This design was run with modified .lib files in place of the original ASAP7 PDK's. Gate delays, capacitances and power were changed (see the excerpt below), so these are not the results of the original ASAP7. The PDK's .lef, .gds and wire RC files are unchanged.

==> src/rtl/mem_port_arbiter.sv <==
// mem_port_arbiter
//   Shares the single port of a `memory` instance between the data
//   load/store path (port 0) and the instruction-fetch path (port 1).
//   Every access is a fixed MEM_LAT-cycle chip-select window followed by a
//   one-cycle DONE state. When both ports ask at once, the port not served
//   last wins, so neither requester can starve the other.
//
// Ports
//   clk, reset            clock, synchronous active-high reset
//   req0/req1             level requests (0 = data, 1 = fetch)
//   rw0/rw1               1 = read, 0 = write
//   addr0/addr1           access addresses
//   wdata0/wdata1         write data
//   gnt0/gnt1             port owns the memory (ACCESS and DONE)
//   done0/done1           one-cycle completion pulse
//   rdata                 last read result, valid while a done is high
//   mem_addr/mem_wdata    memory address / write data
//   mem_rdata             memory read data
//   chip_s/out_en/RW      memory chip select / output enable / direction
module mem_port_arbiter #(
  parameter int ADDR_W  = 13,
  parameter int DATA_W  = 32,
  parameter int MEM_LAT = 2
) (
  input  logic              clk,
  input  logic              reset,
  input  logic              req0,
  input  logic              req1,
  input  logic              rw0,
  input  logic              rw1,
  input  logic [ADDR_W-1:0] addr0,
  input  logic [ADDR_W-1:0] addr1,
  input  logic [DATA_W-1:0] wdata0,
  input  logic [DATA_W-1:0] wdata1,
  output logic              gnt0,
  output logic              gnt1,
  output logic              done0,
  output logic              done1,
  output logic [DATA_W-1:0] rdata,
  output logic [ADDR_W-1:0] mem_addr,
  output logic [DATA_W-1:0] mem_wdata,
  input  logic [DATA_W-1:0] mem_rdata,
  output logic              chip_s,
  output logic              out_en,
  output logic              RW
);

  localparam int CNT_W = $clog2(MEM_LAT + 1);

  typedef enum logic [1:0] {
    IDLE   = 2'd0,
    ACCESS = 2'd1,
    DONE   = 2'd2
  } state_t;

  state_t              state, state_nxt;
  logic [CNT_W-1:0]    cnt;
  logic                win;        // index of the port being served
  logic                last;       // index of the port served most recently
  logic                lat_rw;
  logic [ADDR_W-1:0]   lat_addr;
  logic [DATA_W-1:0]   lat_wdata;
  logic                pick;

  // On a tie the port that was not served last wins; otherwise whoever asks.
  assign pick = (req0 && req1) ? ~last : req1;

  // NOTE: sequential state uses non-blocking assignments so every register
  // samples pre-edge values regardless of statement order.
  always_ff @(posedge clk) begin
    if (reset) begin
      state     <= IDLE;
      cnt       <= '0;
      win       <= 1'b0;
      last      <= 1'b1;
      lat_rw    <= 1'b0;
      // NOTE: the request latches are reset as well even though the outputs
      // are gated by state, so a reset leaves no stale address or data behind.
      lat_addr  <= '0;
      lat_wdata <= '0;
      rdata     <= '0;
    end else begin
      state <= state_nxt;
      unique case (state)
        IDLE: begin
          if (req0 || req1) begin
            win       <= pick;
            last      <= pick;
            lat_rw    <= pick ? rw1    : rw0;
            lat_addr  <= pick ? addr1  : addr0;
            lat_wdata <= pick ? wdata1 : wdata0;
            cnt       <= CNT_W'(MEM_LAT - 1);
          end
        end
        ACCESS: begin
          if (cnt != '0) begin
            cnt <= cnt - CNT_W'(1);
          end else if (lat_rw) begin
            // Last cycle of the window: the memory data is valid now.
            rdata <= mem_rdata;
          end
        end
        default: ;
      endcase
    end
  end

  // Outputs decode purely from registered state, so there is no path from
  // any input to any output.
  always_comb begin
    // NOTE: every signal gets a default first so no path through the case
    // leaves a value unassigned, which would infer a latch.
    state_nxt = state;
    gnt0      = 1'b0;
    gnt1      = 1'b0;
    done0     = 1'b0;
    done1     = 1'b0;
    chip_s    = 1'b0;
    out_en    = 1'b0;
    RW        = 1'b0;
    mem_addr  = '0;
    mem_wdata = '0;
    unique case (state)
      IDLE: begin
        if (req0 || req1) state_nxt = ACCESS;
      end
      ACCESS: begin
        gnt0      = ~win;
        gnt1      = win;
        chip_s    = 1'b1;
        out_en    = lat_rw;
        RW        = lat_rw;
        mem_addr  = lat_addr;
        mem_wdata = lat_wdata;
        if (cnt == '0) state_nxt = DONE;
      end
      DONE: begin
        gnt0      = ~win;
        gnt1      = win;
        done0     = ~win;
        done1     = win;
        state_nxt = IDLE;
      end
      default: state_nxt = IDLE;
    endcase
  end

endmodule
==> config.mk <==
export PLATFORM = asap7
export DESIGN_NAME = mem_port_arbiter
export DESIGN_NICKNAME = d
export VERILOG_FILES = /design/src/rtl/mem_port_arbiter.sv
export SDC_FILE = /design/constraint.sdc
export NUM_CORES = 1
export LEC_CHECK = 0
export BUFFER_PORTS_ARGS = -buffer_cell BUFx2_ASAP7_75t_R
export CORE_MARGIN = 1.2
export CORE_UTILIZATION = 49
export CORNER = TC
export CTS_CLUSTER_SIZE = 20
export DETAILED_ROUTE_END_ITERATION = 8
export GPL_TIMING_DRIVEN = 0
export PLACE_DENSITY_LB_ADDON = 0.1
export SKIP_LAST_GASP = 1
export SLEW_MARGIN = 15
export SYNTH_ARGS = -nofsm -noshare
export SYNTH_HDL_FRONTEND = slang
export SYNTH_SLANG_ARGS = --single-unit
export TC_NLDM_LIB_FILES = /design/modified/asap7sc7p5t_AO_RVT_TT_nldm_211120.lib /design/modified/asap7sc7p5t_INVBUF_RVT_TT_nldm_220122.lib /design/modified/asap7sc7p5t_OA_RVT_TT_nldm_211120.lib /design/modified/asap7sc7p5t_SIMPLE_RVT_TT_nldm_211120.lib /design/modified/asap7sc7p5t_SEQ_RVT_TT_nldm_220123.lib
==> constraint.sdc <==
# times in ps, capacitances in fF
create_clock -name clk -period 410 [get_ports clk]
set_input_delay 82 -clock clk [delete_from_list [all_inputs] [get_ports clk]]
set_output_delay 82 -clock clk [all_outputs]
set_load 5 [all_outputs]
==> asap7_excerpts/config.mk <==
# From asap7/config.mk (excerpt)
# The design's config.mk overrides what is set with ?=.
export DONT_USE_CELLS          = *x1p*_ASAP7* *xp*_ASAP7*
export DONT_USE_CELLS          += SDF* ICG*
export IO_PLACER_H             ?= M4
export IO_PLACER_V             ?= M5
export MIN_ROUTING_LAYER       ?= M2
export MIN_CLK_ROUTING_LAYER   ?= M4
export MAX_ROUTING_LAYER       ?= M7
==> asap7_excerpts/tech.lef <==
# From asap7/lef/asap7_tech_1x_201209.lef (excerpt)
LAYER M1
  TYPE ROUTING ;
  DIRECTION VERTICAL ;
  PITCH 0.036 ;
  WIDTH 0.018 ;
END M1
LAYER M2
  TYPE ROUTING ;
  DIRECTION HORIZONTAL ;
  WIDTH 0.018 ;
  PITCH 0.045 0.036 ;
END M2
LAYER M3
  TYPE ROUTING ;
  DIRECTION VERTICAL ;
  PITCH 0.036 ;
  WIDTH 0.018 ;
END M3
LAYER M4
  TYPE ROUTING ;
  DIRECTION HORIZONTAL ;
  PITCH 0.048 ;
  WIDTH 0.024 ;
END M4
LAYER M5
  TYPE ROUTING ;
  DIRECTION VERTICAL ;
  PITCH 0.048 ;
  WIDTH 0.024 ;
END M5
LAYER M6
  TYPE ROUTING ;
  DIRECTION HORIZONTAL ;
  PITCH 0.064 ;
  WIDTH 0.032 ;
END M6
LAYER M7
  TYPE ROUTING ;
  DIRECTION VERTICAL ;
  PITCH 0.064 ;
  WIDTH 0.032 ;
  TYPE ROUTING ;
  DIRECTION VERTICAL ;
END M7
# From asap7/lef/asap7sc7p5t_28_R_1x_220121a.lef (excerpt)
SITE asap7sc7p5t
  CLASS CORE ;
  SIZE 0.054 BY 0.270 ;
END asap7sc7p5t
==> asap7_excerpts/setRC.tcl <==
# From asap7/setRC.tcl (excerpt)
# kohm/um and fF/um, for estimates until the routed wires are extracted.
set_layer_rc -layer M2 -resistance 4.62311E-02 -capacitance 1.84542E-01
set_layer_rc -layer M3 -resistance 3.63251E-02 -capacitance 1.53955E-01
set_layer_rc -layer M4 -resistance 2.03083E-02 -capacitance 1.89434E-01
set_layer_rc -layer M5 -resistance 1.93005E-02 -capacitance 1.71593E-01
set_layer_rc -layer M6 -resistance 1.18619E-02 -capacitance 1.76146E-01
set_layer_rc -layer M7 -resistance 1.25311E-02 -capacitance 1.47030E-01
set_wire_rc -signal -resistance 3.23151E-02 -capacitance 1.73323E-01
set_wire_rc -clock -resistance 5.13971E-02 -capacitance 1.44549E-01
==> asap7_excerpts/modified/cells.lib <==
/* modified .lib (not the original values) */
/* Excerpt of the modified library that the flow read. Cells: for some kinds of gate, the type with
   the most instances after synthesis of run 1. Some cells of the worst setup path after layout of
   run 1 are included. Some of that path's arcs have their delay table, with only the index points
   near the path's slews and loads. The other tables are samples, cut to their first index points.
   Units and nominal conditions, the same in each file, are given once. Other cells, attributes and
   tables are omitted. */
/* /design/modified/asap7sc7p5t_AO_RVT_TT_nldm_211120.lib (modified) */
library (asap7sc7p5t_AO_RVT_TT_nldm_211120) {
  delay_model : table_lookup;
  capacitive_load_unit (1,ff);
  leakage_power_unit : "1pW";
  time_unit : "1ps";
  voltage_unit : "1V";
  nom_voltage : 0.7;
  lu_table_template (delay_template_7x7_x1) {
    variable_1 : input_net_transition;
    variable_2 : total_output_net_capacitance;
  }
  cell (AO21x1_ASAP7_75t_R) {
    area : 0.08748;
    leakage_power () {
      value : 139.533;
    }
    pin (Y) {
      direction : output;
      function : "(A1 * A2) + (B)";
      timing () {
        related_pin : "A1";
        timing_sense : positive_unate;
        timing_type : combinational;
        cell_rise (delay_template_7x7_x1) {
          index_1 ("5, 10, 20");
          index_2 ("0.72, 1.44, 2.88");
          values ( \
            "16.8285, 20.1315, 26.1334", \
            "17.9467, 21.2481, 27.2445", \
            "20.0007, 23.3056, 29.3142" \
          );
        }
      }
    }
    pin (A1) {
      direction : input;
      capacitance : 0.567145;
    }
    pin (A2) {
      direction : input;
      capacitance : 0.58142;
    }
    pin (B) {
      direction : input;
      capacitance : 0.582152;
    }
  }
}
/* /design/modified/asap7sc7p5t_INVBUF_RVT_TT_nldm_220122.lib (modified) */
library (asap7sc7p5t_INVBUF_RVT_TT_nldm_211120) {
  lu_table_template (delay_template_7x7_x1) {
    variable_1 : input_net_transition;
    variable_2 : total_output_net_capacitance;
  }
  cell (BUFx2_ASAP7_75t_R) {
    area : 0.0729;
    leakage_power () {
      value : 100.955;
    }
    pin (Y) {
      direction : output;
      function : "A";
    }
    pin (A) {
      direction : input;
      capacitance : 0.683877;
    }
  }
  cell (BUFx6f_ASAP7_75t_R) {
    area : 0.1458;
    pin (Y) {
      direction : output;
      function : "A";
      timing () {
        related_pin : "A";
        timing_sense : positive_unate;
        timing_type : combinational;
        cell_rise (delay_template_7x7_x1) {
          index_1 ("10, 20, 40, 80");
          index_2 ("5.76, 11.52, 23.04");
          values ( \
            "28.8197, 35.3353, 47.4936", \
            "33.8623, 40.3508, 52.4983", \
            "41.6018, 48.1616, 60.3698", \
            "52.1793, 58.8533, 71.0772" \
          );
        }
        cell_fall (delay_template_7x7_x1) {
          index_1 ("10, 20");
          index_2 ("2.88, 5.76");
          values ( \
            "27.0593, 30.5024", \
            "32.5284, 35.9227" \
          );
        }
      }
    }
    pin (A) {
      direction : input;
      capacitance : 1.53967;
    }
  }
  cell (INVx1_ASAP7_75t_R) {
    area : 0.04374;
    leakage_power () {
      value : 40.4155;
    }
    pin (Y) {
      direction : output;
      function : "!A";
    }
    pin (A) {
      direction : input;
      capacitance : 0.768711;
    }
  }
  cell (INVx2_ASAP7_75t_R) {
    area : 0.05832;
    pin (Y) {
      direction : output;
      function : "!A";
      timing () {
        related_pin : "A";
        timing_sense : negative_unate;
        timing_type : combinational;
        cell_fall (delay_template_7x7_x1) {
          index_1 ("20, 40, 80");
          index_2 ("1.44, 2.88");
          values ( \
            "8.34773, 11.2903", \
            "10.9618, 15.029", \
            "14.3023, 19.9283" \
          );
        }
      }
    }
    pin (A) {
      direction : input;
      capacitance : 1.47908;
    }
  }
}
/* /design/modified/asap7sc7p5t_OA_RVT_TT_nldm_211120.lib (modified) */
library (asap7sc7p5t_OA_RVT_TT_nldm_211120) {
  lu_table_template (delay_template_7x7_x1) {
    variable_1 : input_net_transition;
    variable_2 : total_output_net_capacitance;
  }
  power_lut_template (power_template_7x7_x1) {
    variable_1 : input_transition_time;
    variable_2 : total_output_net_capacitance;
  }
  cell (OA211x2_ASAP7_75t_R) {
    area : 0.11664;
    leakage_power () {
      value : 142.601;
    }
    pin (Y) {
      direction : output;
      function : "(A1 * B * C) + (A2 * B * C)";
      timing () {
        related_pin : "A1";
        timing_sense : positive_unate;
        timing_type : combinational;
        cell_rise (delay_template_7x7_x1) {
          index_1 ("5, 10");
          index_2 ("1.44, 2.88, 5.76");
          values ( \
            "23.1838, 26.8734, 33.0335", \
            "24.4255, 28.1197, 34.2726" \
          );
        }
      }
      internal_power () {
        related_pin : "C";
        when : "(!A1 * A2 * B)";
        rise_power (power_template_7x7_x1) {
          index_1 ("5, 10");
          index_2 ("1.44, 2.88");
          values ( \
            "0.264554, 0.273244", \
            "0.261783, 0.270669" \
          );
        }
      }
    }
    pin (A1) {
      direction : input;
      capacitance : 0.497854;
    }
    pin (A2) {
      direction : input;
      capacitance : 0.527246;
    }
    pin (B) {
      direction : input;
      capacitance : 0.401688;
    }
    pin (C) {
      direction : input;
      capacitance : 0.412543;
    }
  }
}
/* /design/modified/asap7sc7p5t_SIMPLE_RVT_TT_nldm_211120.lib (modified) */
library (asap7sc7p5t_SIMPLE_RVT_TT_nldm_211120) {
  lu_table_template (delay_template_7x7_x1) {
    variable_1 : input_net_transition;
    variable_2 : total_output_net_capacitance;
  }
  power_lut_template (power_template_7x7_x1) {
    variable_1 : input_transition_time;
    variable_2 : total_output_net_capacitance;
  }
  cell (AND2x2_ASAP7_75t_R) {
    area : 0.08748;
    leakage_power () {
      value : 133.31;
    }
    pin (Y) {
      direction : output;
      function : "(A * B)";
      timing () {
        related_pin : "A";
        timing_sense : positive_unate;
        timing_type : combinational;
        cell_rise (delay_template_7x7_x1) {
          index_1 ("5, 10");
          index_2 ("1.44, 2.88, 5.76");
          values ( \
            "27.274, 32.3033, 41.0413", \
            "28.9741, 33.9883, 42.7599" \
          );
        }
      }
    }
    pin (A) {
      direction : input;
      capacitance : 0.66699;
    }
    pin (B) {
      direction : input;
      capacitance : 0.726324;
    }
  }
  cell (NAND2x1_ASAP7_75t_R) {
    area : 0.08748;
    leakage_power () {
      value : 83.0243;
    }
    pin (Y) {
      direction : output;
      function : "(!A) + (!B)";
      internal_power () {
        related_pin : "B";
        rise_power (power_template_7x7_x1) {
          index_1 ("5, 10, 20");
          index_2 ("0.72, 1.44");
          values ( \
            "0.246247, 0.256042", \
            "0.236559, 0.244234", \
            "0.226976, 0.232815" \
          );
        }
      }
    }
    pin (A) {
      direction : input;
      capacitance : 1.11891;
    }
    pin (B) {
      direction : input;
      capacitance : 1.11907;
    }
  }
  cell (NAND2x2_ASAP7_75t_R) {
    area : 0.1458;
    pin (Y) {
      direction : output;
      function : "(!A) + (!B)";
      timing () {
        related_pin : "A";
        timing_sense : negative_unate;
        timing_type : combinational;
        cell_rise (delay_template_7x7_x1) {
          index_1 ("10, 20");
          index_2 ("5.76, 11.52, 23.04");
          values ( \
            "24.8591, 38.5247, 65.78", \
            "29.1977, 42.8965, 70.2013" \
          );
        }
      }
    }
    pin (A) {
      direction : input;
      capacitance : 2.17192;
    }
    pin (B) {
      direction : input;
      capacitance : 2.30466;
    }
  }
  cell (NOR2x1_ASAP7_75t_R) {
    area : 0.08748;
    leakage_power () {
      value : 44.3139;
    }
    pin (Y) {
      direction : output;
      function : "(!A * !B)";
      timing () {
        related_pin : "B";
        timing_sense : negative_unate;
        timing_type : combinational;
        cell_fall (delay_template_7x7_x1) {
          index_1 ("20, 40");
          index_2 ("1.44, 2.88");
          values ( \
            "14.5374, 19.4697", \
            "19.1829, 25.6802" \
          );
        }
      }
    }
    pin (A) {
      direction : input;
      capacitance : 1.19162;
    }
    pin (B) {
      direction : input;
      capacitance : 1.21044;
    }
  }
  cell (OR4x1_ASAP7_75t_R) {
    area : 0.10206;
    leakage_power () {
      value : 82.609;
    }
    pin (Y) {
      direction : output;
      function : "(A) + (B) + (C) + (D)";
      timing () {
        related_pin : "A";
        timing_sense : positive_unate;
        timing_type : combinational;
        cell_rise (delay_template_7x7_x1) {
          index_1 ("5, 10");
          index_2 ("0.72, 1.44");
          values ( \
            "18.2203, 22.359", \
            "20.5084, 24.6275" \
          );
        }
      }
    }
    pin (A) {
      direction : input;
      capacitance : 0.679639;
    }
    pin (B) {
      direction : input;
      capacitance : 0.629115;
    }
    pin (C) {
      direction : input;
      capacitance : 0.624466;
    }
    pin (D) {
      direction : input;
      capacitance : 0.646644;
    }
  }
}
/* /design/modified/asap7sc7p5t_SEQ_RVT_TT_nldm_220123.lib (modified) */
library (asap7sc7p5t_SEQ_RVT_TT_nldm_220123) {
  lu_table_template (delay_template_7x7) {
    variable_1 : input_net_transition;
    variable_2 : total_output_net_capacitance;
  }
  power_lut_template (passive_power_template_7x1) {
    variable_1 : input_transition_time;
  }
  cell (DFFHQNx1_ASAP7_75t_R) {
    area : 0.2916;
    leakage_power () {
      value : 128.653;
    }
    pin (QN) {
      direction : output;
      function : "IQN";
    }
    pin (CLK) {
      direction : input;
      capacitance : 0.579178;
      internal_power () {
        when : "(!D * !QN)";
        fall_power (passive_power_template_7x1) {
          index_1 ("5, 10");
          values ( \
            "0.631221, 0.627446" \
          );
        }
      }
    }
    pin (D) {
      direction : input;
      capacitance : 0.681763;
    }
    ff (IQN,IQNN) {
      clocked_on : "CLK";
      next_state : "!D";
    }
  }
  cell (DFFHQNx2_ASAP7_75t_R) {
    area : 0.30618;
    pin (QN) {
      direction : output;
      function : "IQN";
      timing () {
        related_pin : "CLK";
        timing_sense : non_unate;
        timing_type : rising_edge;
        cell_rise (delay_template_7x7) {
          index_1 ("20, 40, 80, 160");
          index_2 ("1.44, 2.88");
          values ( \
            "49.6573, 54.4359", \
            "54.2206, 58.9883", \
            "60.535, 65.3162", \
            "69.0634, 73.8506" \
          );
        }
      }
    }
    pin (CLK) {
      direction : input;
      capacitance : 0.579328;
    }
    pin (D) {
      direction : input;
      capacitance : 0.682015;
    }
    ff (IQN,IQNN) {
      clocked_on : "CLK";
      next_state : "!D";
    }
  }
}
(results with the modified .lib)
# The excerpt's cells in the synthesized netlist of run 1

Cells by type:

| library cell                  | count | total area (um^2) |
|---|---|---|
| DFFHQNx1                      | 84    | 24.494 |
| NAND2x1                       | 82    | 7.173 |
| OA211x2                       | 80    | 9.331 |
| AND2x2                        | 47    | 4.112 |
| NOR2x1                        | 47    | 4.112 |
| AO21x1                        | 46    | 4.024 |
| INVx1                         | 41    | 1.793 |
| BUFx2                         | 28    | 2.041 |
| BUFx6f                        | 2     | 0.292 |
| OR4x1                         | 1     | 0.102 |
| types not in the excerpt (11) | 25    | 3.222 |
| total                         | 483   | 60.697 |

# Slew, load and delay along the final worst setup path of run 1

Extracted parasitics: loads include the wires, and delays are computed at the effective capacitance, not at the whole load.

Path type: flip-flop to output port
Clock arrival at the launching flip-flop: 110.5 ps

Arcs:

| library cell | arc       | edges        | wire delay to the input (ps) | input slew (ps) | load (fF) | cell delay (ps) |
|---|---|---|---|---|---|---|
| DFFHQNx2     | CLK to QN | rise to rise | 0.0                          | 45.9            | 2.69      | 59.2 |
| INVx2        | A to Y    | rise to fall | 0.2                          | 23.3            | 2.19      | 10.3 |
| NAND2x2      | A to Y    | fall to rise | 0.2                          | 11.6            | 9.96      | 35.0 |
| BUFx6f       | A to Y    | rise to rise | 0.6                          | 62.7            | 7.41      | 49.3 |
| BUFx6f       | A to Y    | rise to rise | 0.7                          | 25.8            | 5.98      | 36.1 |
| NOR2x1       | B to Y    | rise to fall | 0.6                          | 20.9            | 1.57      | 15.1 |
| BUFx6f       | A to Y    | fall to fall | 0.1                          | 19.3            | 5.39      | 34.8 |

Arrival time: 353.5 ps
Required time: 328.0 ps
Path slack: -25.5 ps

(results with the modified .lib)
==> reports/qor.csv, run 1 <==
stage,metric,value,unit
outcome,result of the run,"finished, violations left",
outcome,failing checks,negative setup slack,
timing,worst relative slew slack,72.89,%
clock_tree,insertion delay of the later-clocked pin in the worst-skew pair,112,ps
worst_setup_path,"Worst Path Class, Setup",flop to primary output,
final_layout,antenna cells,0,
timing,total count of hold-check failures in the final report,0,
placed_design,instance area after placement,78.41,um^2
final_layout,count of nets after finishing,871,
worst_setup_path,cell with the largest stage delay on the worst path,DFFHQNx2,
worst_setup_path,category of cells accounting for the largest share of critical-path delay,buffers and inverters,
clock_tree,TritonCTS sink count,84,
run,max-capacitance violation count,0,
power_and_ir_drop,total power draw,0.7474,mW
worst_setup_path,series of cell instances along the critical path,INVx2 -> NAND2x2 -> BUFx6f -> BUFx6f -> NOR2x1 -> BUFx6f,
worst_hold_path,worst hold path class,input port to flop,
clock_tree,TritonCTS clock tree,done,
die,core area,119.6,um^2
global_route,maximum number of pins on one net before global-route repair,16,
worst_setup_path,delay of the slowest critical-path stage,59,ps
final_layout,share of post-route cells with drive strength above 1,58.96,%
global_route,global-route wire length before repair,2.382,mm
worst_setup_path,kind of start point of the critical path,flop,
die,Std-Cell Rows,40,
timing,smallest setup slack after layout,-25.50,ps
placed_design,estimated wirelength of the detail-placed design,1.204,mm
worst_setup_path,most used cell along the critical path,BUFx6f,
clock_tree,H-Tree Depth,3,
clock_tree,Num CTS Buffers,9,
worst_setup_path,worst setup slack for register-to-register paths,50,ps
timing,minimum clock period,435.5,ps
drt,M3 wirelength from detailed routing,689,um
drt,DRC violation total after the first TritonRoute iteration,82,
drt,M4 WL post-DR,197,um
synthesis,"Avg Cell Area, Syn",0.1257,um^2
placed_design,final RePlAce weighted congestion,0.5459,
placed_design,Setup WS pre-CTS,0.2166,ps
timing,final setup TNS,-886.2,ps
die,height of the die,13.53,um
drt,via total after detailed routing,5212,
worst_setup_path,data arrival time of the critical path,354,ps
synthesis,Yosys Warn Count,1,
placed_design,cell count after placement,774,
power_and_ir_drop,static leakage,59.45,nW
worst_setup_path,number of buffer and inverter stages on the critical path,4,
final_layout,final instance count without filler cells,828,
drt,number of remaining DRC errors,0,
power_and_ir_drop,pwr dens,8862,nW/um^2
die,initial core utilization,50.77,%
timing,number of max-slew violations in the final report,0,
timing,final cycle utilization of the critical path,106.2,%
global_route,GR Util All Layers,10.13,%
global_route,number of global-route vias before repair,5186,
worst_setup_path,capturing element type of the critical path,primary output,
clock_tree,clk buf depth,2,
clock_tree,"CTS clk-pin slew, worst paths",47,ps
die,die area,183.0,um^2
synthesis,number of nets produced by synthesis,611,
worst_setup_path,required time at the endpoint of the critical path,328,ps
drt,remaining number of nets flagged by the antenna check after routing,0,
synthesis,number of synthesized register bits,84,
drt,WL final,1.564,mm
drt,Wirelength per Cell,1.889,um
synthesis,summed instance area of the synthesized netlist,60.70,um^2
timing,Post-Route Skew,8.103,ps
final_layout,growth of design area from synthesis to finish,38.94,%
worst_setup_path,CP max FO,7,
drt,M2 Wirelength,547,um
final_layout,area of all placed cells without fillers,84.33,um^2
global_route,GRT Residual Overflow,0,
drt,first-pass iteration count of the detailed router,4,
die,number of placed I/O pins,212,
placed_design,# port buffers,211,
timing,Tightest Pin Transition,86.74,ps
power_and_ir_drop,worst vdd ir,5.952,mV
clock_tree,root buffer cell,BUFx4,
timing,setup repair after global routing missed its margin,true,
synthesis,"Seq/Total Area, Yosys",40.36,%
synthesis,number of cells produced by synthesis,483,
synthesis,number of distinct library cells after synthesis,21,
timing,final setup vio count,47,
die,die width,13.53,um
drt,Vias/cell,6.295,
timing,top achievable clock speed,2296,MHz
## placed cells by master, fill, tap and decap left out, drive strengths merged
cell / instances
BUF: 300
DFFHQN: 84
NAND2: 82
OA211: 80
AND2: 48
NOR2: 47
AO21: 46
INV: 46
AOI21: 4
AND3: 3
OAI21: 3
OA21: 1
OR4: 1
OR3: 1
AO32: 1
AOI211: 1
## synth_stat cells
master | number | area (um^2)
OA21x2 | 1 | 0.1021
OR4x1 | 1 | 0.1021
BUFx2 | 28 | 2.041
BUFx6f | 2 | 0.2916
AOI211x1 | 1 | 0.1750
AO21x1 | 46 | 4.024
INVx1 | 41 | 1.793
BUFx3 | 3 | 0.2624
AO32x1 | 1 | 0.1166
AND2x2 | 47 | 4.112
AOI21x1 | 4 | 0.4666
OA211x2 | 80 | 9.331
AND3x1 | 3 | 0.2624
BUFx12f | 3 | 0.7873
OR3x1 | 1 | 0.08748
AND2x4 | 1 | 0.1458
BUFx4f | 4 | 0.4666
DFFHQNx1 | 84 | 24.49
OAI21x1 | 3 | 0.3499
NAND2x1 | 82 | 7.173
NOR2x1 | 47 | 4.112
## power breakdown
group / internal (mW) / switching, mW / total, mW
Clock: 0.0701 / 0.109 / 0.179
Combinational: 0.129 / 0.113 / 0.242
Sequential: 0.304 / 0.0226 / 0.326
Total: 0.503 / 0.245 / 0.747
## path summary, 6_finish.rpt
kind / startpoint / to / cells past startpoint
max: state[0] / mem_addr[3] / 6
min: req1 / last / 3
max reg2reg: state[1] / lat_wdata[7] / 8
min reg2reg: last / last / 3
## registers in the layout, indices dropped and copies added, names as in the netlist
register and flops:
lat_addr 13, last 1, lat_rw 1, state 2, rdata 32, lat_wdata 32
win 1, cnt 2
## per-stage QoR
stage | util, % | hold slack (ps)
floorplan | - | 62.38
global placement | 65.59 | 65.18
detailed placement | 65.59 | 68.72
CTS | 69.56 | 0.9009
global route | 70.54 | 2.658
finish | 70.54 | 8.388
## area by class of cell
class / instances / area [um^2]
clock buffers: 11 / 1.298
repair buffers: 249 / 18.94
plain buffers: 40 / 4.112
well taps: 80 / 2.333
multi-input cells: 318 / 30.79
fillers: 655 / 35.23
clock inverters: 5 / 0.5249
inverters: 41 / 1.823
flip-flops and latches: 84 / 24.51
## what timing repair did
item | in CTS | in global routing
setup buffers | 4 | 1
endpoints found under the setup margin | 50 | 51
hold endpoints to repair | 22 | 12
resized for setup | 31 | 5
hold buffers | 21 | 12
pin swaps | 1 | 3
## kinds of logic after synthesis
group | count (synthesis) | synth area share (%)
buffers and inverters | 81 | 9.296
AO/OA/AOI/OAI | 136 | 24.00
flip-flops | 84 | 40.36
AND/OR/NAND/NOR | 182 | 26.35
## worst register-to-register path, stage by stage (launching register included)
cell and delay (ps):
DFFHQNx1 62, BUFx3 42, BUFx3 32, AND2x4 31, OAI21x1 26, BUFx6f 50
BUFx4f 57, NAND2x1 23, OA211x2 26
## metal layers
metal	vias up	track usage (%)	share of wire [%]
M7	-	0	0
M6	0	0	0
M5	0	5.717	8.2
M4	125	5.162	13
M3	362	18.93	44
M2	2609	20.28	35
M1	2116	-	-
Note: power is estimated with default switching activity, not from simulation.
==> inputs of run 2 (changes only) <==
==> constraint.sdc (replaced) <==
# times in ps, capacitances in fF
create_clock -name clk -period 450 [get_ports clk]
set_input_delay 90 -clock clk [delete_from_list [all_inputs] [get_ports clk]]
set_output_delay 90 -clock clk [all_outputs]
set_load 5 [all_outputs]
(results with the modified .lib)
==> reports/qor.csv, run 2 (synthesized netlist as in run 1, its figures left out) <==
stage,metric,value,unit,change
worst_setup_path,required time at the endpoint of the critical path,360,ps,was 328 ps
power_and_ir_drop,switching power summed over all nets,0.2205,mW,was 0.2445 mW
drt,M4 WL post-DR,192,um,was 197 um
final_layout,"leading cell types in the layout, fill and taps excluded","BUFx2 (228), DFFHQNx1 (83), NAND2x1 (81), OA211x2 (80), AND2x2 (47)",,"was BUFx2 (257), DFFHQNx1 (83), NAND2x1 (81), OA211x2 (80), AND2x2 (47)"
die,die width,13.53,um,unchanged
global_route,GRT Residual Overflow,0,,unchanged
drt,DRC violation total after the first TritonRoute iteration,91,,was 82
die,initial core utilization,50.77,%,unchanged
drt,M3 wirelength from detailed routing,656,um,was 689 um
global_route,GR Util All Layers,10.02,%,was 10.13%
timing,Post-Route Skew,8.697,ps,was 8.103 ps
outcome,result of the run,completed,,"was finished, violations left"
global_route,number of global-route vias before repair,5107,,was 5186
placed_design,estimated wirelength of the detail-placed design,1.204,mm,unchanged
drt,remaining number of nets flagged by the antenna check after routing,0,,unchanged
final_layout,Sequential cell area,24.51,um^2,unchanged
die,height of the die,13.53,um,unchanged
final_layout,number of fill cells in the layout,701,,was 655
worst_setup_path,kind of start point of the critical path,flop,,unchanged
worst_setup_path,"Worst Path Class, Setup",flop to primary output,,unchanged
power_and_ir_drop,power share of the clock group,24.2,%,was 23.9%
placed_design,instance area after placement,78.41,um^2,unchanged
clock_tree,clk buf depth,2,,unchanged
global_route,maximum number of pins on one net before global-route repair,16,,unchanged
final_layout,largest registers,"lat_wdata: 32 flops, rdata: 32 flops, lat_addr: 13 flops",,unchanged
final_layout,share of post-route cells with drive strength above 1,56.72,%,was 58.96%
placed_design,# port buffers,211,,unchanged
final_layout,area of combinational cells with multiple inputs,30.73,um^2,was 30.79 um^2
final_layout,area of all placed cells without fillers,81.36,um^2,was 84.33 um^2
placed_design,Setup WS pre-CTS,32.22,ps,was 0.2166 ps
power_and_ir_drop,total power draw,0.6731,mW,was 0.7474 mW
run,max-capacitance violation count,0,,unchanged
timing,smallest setup slack after layout,5.781,ps,was -25.50 ps
final_layout,most frequent standard cell in the layout excluding fill and tap cells,BUFx2,,unchanged
clock_tree,root buffer cell,BUFx4,,unchanged
timing,top achievable clock speed,2251,MHz,
timing,setup repair after global routing missed its margin,true,,unchanged
die,number of placed I/O pins,212,,unchanged
drt,highest routing layer actually used,M5,,unchanged
power_and_ir_drop,static leakage,56.77,nW,was 59.45 nW
clock_tree,Num CTS Buffers,9,,unchanged
drt,Vias/cell,6.316,,was 6.295
timing,final setup TNS,0,ps,was -886.2 ps
drt,number of remaining DRC errors,0,,unchanged
power_and_ir_drop,pwr dens,8273,nW/um^2,was 8862 nW/um^2
final_layout,count of nets after finishing,837,,was 871
die,core area,119.6,um^2,unchanged
power_and_ir_drop,cell-internal power,0.4525,mW,was 0.5028 mW
drt,via total after detailed routing,5015,,was 5212
timing,final cycle utilization of the critical path,98.72,%,
timing,worst relative slew slack,72.53,%,was 72.89%
worst_hold_path,worst hold path class,input port to flop,,unchanged
final_layout,growth of design area from synthesis to finish,34.04,%,was 38.94%
timing,final worst hold slack,10.30,ps,was 8.388 ps
clock_tree,TritonCTS clock tree,done,,unchanged
clock_tree,TritonCTS sink count,84,,unchanged
clock_tree,"CTS clk-pin slew, worst paths",48,ps,was 47 ps
timing,total count of hold-check failures in the final report,0,,unchanged
timing,minimum clock period,444.2,ps,
clock_tree,insertion delay of the later-clocked pin in the worst-skew pair,112,ps,about the same
power_and_ir_drop,Comb pwr share,31.6,%,was 32.4%
worst_setup_path,capturing element type of the critical path,primary output,,unchanged
die,Std-Cell Rows,40,,unchanged
drt,Wirelength per Cell,1.927,um,was 1.889 um
worst_setup_path,CP max FO,10,,was 7
global_route,global-route wire length before repair,2.352,mm,was 2.382 mm
power_and_ir_drop,worst vdd ir,5.409,mV,was 5.952 mV
clock_tree,H-Tree Depth,3,,unchanged
drt,M2 Wirelength,549,um,was 547 um
power_and_ir_drop,sequential share of power,44.2,%,was 43.7%
placed_design,final RePlAce weighted congestion,0.5459,,unchanged
timing,Tightest Pin Transition,87.91,ps,was 86.74 ps
final_layout,antenna cells,0,,unchanged
die,die area,183.0,um^2,unchanged
worst_setup_path,data arrival time of the critical path,354,ps,about the same
drt,WL final,1.530,mm,was 1.564 mm
timing,final setup vio count,0,,was 47
timing,number of max-slew violations in the final report,0,,unchanged
power_and_ir_drop,switching fraction of total power,32.77,%,was 32.72%
drt,first-pass iteration count of the detailed router,3,,was 4
[run 2: changes by cell type in the layout (fill, tap and decap cells not counted)]
cell	previous run	this run
NOR2x1	44	45
BUFx4f	8	4
INVx1	39	40
NOR2x2	3	2
BUFx6f	13	9
BUFx3	8	11
INVx2	2	1
BUFx2	257	228
[run 2: area by class of cell]
| type | count | area share (%) |
|---|---|---|
| flip-flops and latches | 84 | 30.13 |
| multi-input cells | 318 | 37.78 |
| plain buffers | 39 | 4.803 |
| inverters | 41 | 2.222 |
| clock inverters | 5 | 0.6452 |
| repair buffers | 216 | 19.96 |
| clock buffers | 11 | 1.595 |
| well taps | 80 | 2.867 |
[run 2: metrics by stage]
stage | instances | utilization [%]
floorplan | 483 | -
global placement | 774 | 65.59
detailed placement | 774 | 65.59
CTS | 794 | 67.68
global route | 794 | 68.05
finish | 794 | 68.05
[run 2: repair_timing]
item | in CTS | in global routing
setup buffers | 4 | 0
setup endpoints to repair | 49 | 46
hold buffers | 0 | 1
pin swaps | 1 | 0
endpoints found under the hold margin | 0 | 1
gates resized for setup | 10 | 12
gates cloned | 0 | 0
[run 2: critical path, cell delays in order, from the launching register on]
cell,delay (ps)
DFFHQNx1,60
NAND2x2,40
BUFx3,69
NOR2x1,23
BUFx2,49
[run 2: routing by layer]
layer | track usage, % | vias up
M1 | - | 2048
M2 | 20.08 | 2501
M3 | 18.43 | 347
M4 | 5.184 | 119
M5 | 5.942 | 0
M6 | 0 | 0
M7 | 0 | -
[run 2: worst paths after layout]
path | from | endpoint | slack (ps) | cells past startpoint
setup reg to reg | state[1] | rdata[12] | 116 | 7
hold / removal | mem_rdata[1] | rdata[1] | 10 | 2
setup / recovery | state[1] | mem_addr[10] | 6 | 4
hold reg to reg | last | last | 69 | 3
[run 2: power groups by stage]
stage	sequential, mW	clock [mW]	combinational, mW
finish	0.297	0.163	0.213
global placement	0.308	0	0.206
global route	0.299	0.171	0.222
floorplan	0.307	0	0.160
detailed placement	0.309	0	0.207
CTS	0.297	0.165	0.212
==> inputs of run 3 (changes only) <==
--- a/config.mk
+++ b/config.mk
@@ -13,6 +13,7 @@
 export DETAILED_ROUTE_END_ITERATION = 8
 export GPL_TIMING_DRIVEN = 0
 export PLACE_DENSITY_LB_ADDON = 0.1
+export RECOVER_POWER = 50
 export SKIP_LAST_GASP = 1
 export SLEW_MARGIN = 15
 export SYNTH_ARGS = -nofsm -noshare
(results with the modified .lib)
==> reports/qor.csv, run 3 (synthesized netlist as in run 1, its figures left out) <==
stage,metric,value,unit,change
timing,minimum clock period,444.2,ps,about the same
global_route,global-route wire length before repair,2.352,mm,unchanged
final_layout,number of fill cells in the layout,713,,was 701
worst_setup_path,series of cell instances along the critical path,NAND2x2 -> BUFx3 -> NOR2x1 -> BUFx2,,unchanged
drt,number of remaining DRC errors,0,,unchanged
placed_design,estimated wirelength of the detail-placed design,1.204,mm,unchanged
final_layout,Sequential cell area,24.51,um^2,unchanged
clock_tree,"CTS clk-pin slew, worst paths",48,ps,about the same
global_route,number of global-route vias before repair,5107,,unchanged
clock_tree,H-Tree Depth,3,,unchanged
drt,via total after detailed routing,5041,,was 5015
clock_tree,clk buf depth,2,,unchanged
die,number of placed I/O pins,212,,unchanged
power_and_ir_drop,cell-internal power,0.4497,mW,was 0.4525 mW
worst_setup_path,cell with the largest stage delay on the worst path,BUFx3,,unchanged
power_and_ir_drop,switching power summed over all nets,0.2200,mW,was 0.2205 mW
timing,number of max-slew violations in the final report,0,,unchanged
final_layout,largest registers,"lat_wdata: 32 flops, rdata: 32 flops, lat_addr: 13 flops",,unchanged
global_route,maximum number of pins on one net before global-route repair,16,,unchanged
drt,Vias/cell,6.349,,was 6.316
die,core area,119.6,um^2,unchanged
timing,final setup TNS,0,ps,unchanged
die,height of the die,13.53,um,unchanged
worst_setup_path,number of logic stages on the critical path including buffering,4,,unchanged
power_and_ir_drop,power share of the clock group,24.4,%,was 24.2%
die,initial core utilization,50.77,%,unchanged
worst_setup_path,startpoint of the lowest-slack register-to-register path,state[0],,was state[1]
worst_setup_path,kind of start point of the critical path,flop,,unchanged
run,max-capacitance violation count,0,,unchanged
drt,Wirelength per Cell,1.936,um,was 1.927 um
clock_tree,TritonCTS sink count,84,,unchanged
outcome,result of the run,completed,,unchanged
power_and_ir_drop,sequential share of power,44.4,%,was 44.2%
timing,final worst hold slack,10.19,ps,was 10.30 ps
global_route,GRT Residual Overflow,0,,unchanged
power_and_ir_drop,static leakage,54.78,nW,was 56.77 nW
worst_setup_path,worst setup path start,state[1],,unchanged
die,die width,13.53,um,unchanged
timing,top achievable clock speed,2251,MHz,about the same
worst_setup_path,worst setup path endpoint,mem_addr[10],,unchanged
final_layout,growth of design area from synthesis to finish,32.57,%,was 34.04%
clock_tree,insertion delay of the later-clocked pin in the worst-skew pair,112,ps,about the same
clock_tree,Num CTS Buffers,9,,unchanged
final_layout,antenna cells,0,,unchanged
final_layout,count of nets after finishing,837,,unchanged
clock_tree,root buffer cell,BUFx4,,unchanged
die,Std-Cell Rows,40,,unchanged
timing,final cycle utilization of the critical path,98.70,%,was 98.72%
final_layout,share of post-route cells with drive strength above 1,56.72,%,unchanged
placed_design,final RePlAce weighted congestion,0.5459,,unchanged
timing,worst relative slew slack,69.93,%,was 72.53%
worst_setup_path,worst setup slack for register-to-register paths,54,ps,was 116 ps
final_layout,final cell utilization of the core,67.30,%,was 68.05%
timing,Tightest Pin Transition,96.23,ps,was 87.91 ps
worst_setup_path,data arrival time of the critical path,354,ps,about the same
placed_design,Setup WS pre-CTS,32.22,ps,unchanged
worst_setup_path,capturing element type of the critical path,primary output,,unchanged
worst_setup_path,"Worst Path Class, Setup",flop to primary output,,unchanged
power_and_ir_drop,worst vdd ir,5.404,mV,was 5.409 mV
worst_setup_path,required time at the endpoint of the critical path,360,ps,about the same
timing,Post-Route Skew,8.687,ps,was 8.697 ps
die,die area,183.0,um^2,unchanged
worst_hold_path,worst hold path class,input port to flop,,unchanged
final_layout,most frequent standard cell in the layout excluding fill and tap cells,BUFx2,,unchanged
final_layout,area of combinational cells with multiple inputs,30.68,um^2,was 30.73 um^2
global_route,GR Util All Layers,10.02,%,unchanged
timing,setup repair after global routing missed its margin,true,,unchanged
clock_tree,TritonCTS clock tree,done,,unchanged
worst_setup_path,number of buffer and inverter stages on the critical path,2,,unchanged
worst_setup_path,number of cells on the worst reg-to-reg path,7,,unchanged
power_and_ir_drop,total power draw,0.6697,mW,was 0.6731 mW
timing,total count of hold-check failures in the final report,0,,unchanged
power_and_ir_drop,Comb pwr share,31.2,%,was 31.6%
drt,DRC violation total after the first TritonRoute iteration,75,,was 91
timing,final setup vio count,0,,unchanged
power_and_ir_drop,switching fraction of total power,32.85,%,was 32.77%
worst_setup_path,delay of the slowest critical-path stage,69,ps,about the same
placed_design,# port buffers,211,,unchanged
worst_setup_path,FF-to-FF End,lat_addr[5],,was rdata[12]
drt,WL final,1.537,mm,was 1.530 mm
power_and_ir_drop,pwr dens,8323,nW/um^2,was 8273 nW/um^2
drt,first-pass iteration count of the detailed router,3,,unchanged
timing,smallest setup slack after layout,5.833,ps,was 5.781 ps
final_layout,"leading cell types in the layout, fill and taps excluded","BUFx2 (237), DFFHQNx1 (83), NAND2x1 (81), OA211x2 (80), AND2x2 (48)",,"was BUFx2 (228), DFFHQNx1 (83), NAND2x1 (81), OA211x2 (80), AND2x2 (47)"
worst_setup_path,category of cells accounting for the largest share of critical-path delay,buffers and inverters,,unchanged
worst_setup_path,CP max FO,10,,unchanged
drt,remaining number of nets flagged by the antenna check after routing,0,,unchanged
run 3: cell count changes in the layout (fill, tap and decap cells not counted):
cell	change
AND2x2	+1
AND2x4	-1
BUFx12f	-3
BUFx2	+9
BUFx3	-2
BUFx4f	-2
BUFx6f	-2
run 3: worst min path at each step:
stage / slack [ps] / to / from / cells after the start
3_5_place_dp: 69 / cnt[0] / cnt[0] / 2
3_3_place_gp: 65 / cnt[0] / cnt[0] / 2
5_1_grt: 3 / rdata[1] / mem_rdata[1] / 2
4_1_cts: 2 / state[0] / reset / 2
6_report: 10 / rdata[1] / mem_rdata[1] / 2
2_1_floorplan: 62 / cnt[0] / cnt[0] / 2
run 3: timing repair:
action,4_1_cts,5_1_grt
setup endpoints to repair,49,46
setup buffers,4,0
hold buffers,0,1
endpoints found under the hold margin,0,1
gates resized for setup,10,12
gates cloned,0,0
pin swaps,1,0
run 3: worst reg2reg max path, stage by stage (launching register included):
cell and delay (ps):
DFFHQNx2 59, BUFx2 48, AND2x2 46, OAI21x1 26, BUFx2 67, BUFx2 84, NAND2x1 28, OA211x2 27
run 3: final cells by class:
type | count | share of cell area (%)
Multi-Input combinational cell | 318 | 38.12
Sequential cell | 84 | 30.46
Timing Repair Buffer | 216 | 20.17
Buffer | 39 | 3.841
Tap cell | 80 | 2.899
Inverter | 41 | 2.247
Clock buffer | 11 | 1.613
Clock inverter | 5 | 0.6523
run 3: per-stage QoR:
step,std cells,cell area (um^2)
finish,794,80.47
global placement,774,78.41
CTS,794,80.92
floorplan,483,60.70
global route,794,80.47
detailed placement,774,78.41
run 3: power by group through the flow:
stage                     clock [mW]  sequential [mW]  combinational [mW]
after floorplan                    0            0.307               0.160
after global placement             0            0.308               0.206
after detailed placement           0            0.309               0.207
after CTS                      0.165            0.297               0.212
after global routing           0.171            0.299               0.218
final                          0.163            0.297               0.209
run 3: layer usage:
layer	GRT usage [%]	up-vias	share of wire [%]	wire [um]
M1	-	2048	-	-
M2	20.08	2526	36	552
M3	18.43	350	43	660
M4	5.184	117	12	192
M5	5.942	0	8.6	132
M6	0	0	0	0
M7	0	-	0	0
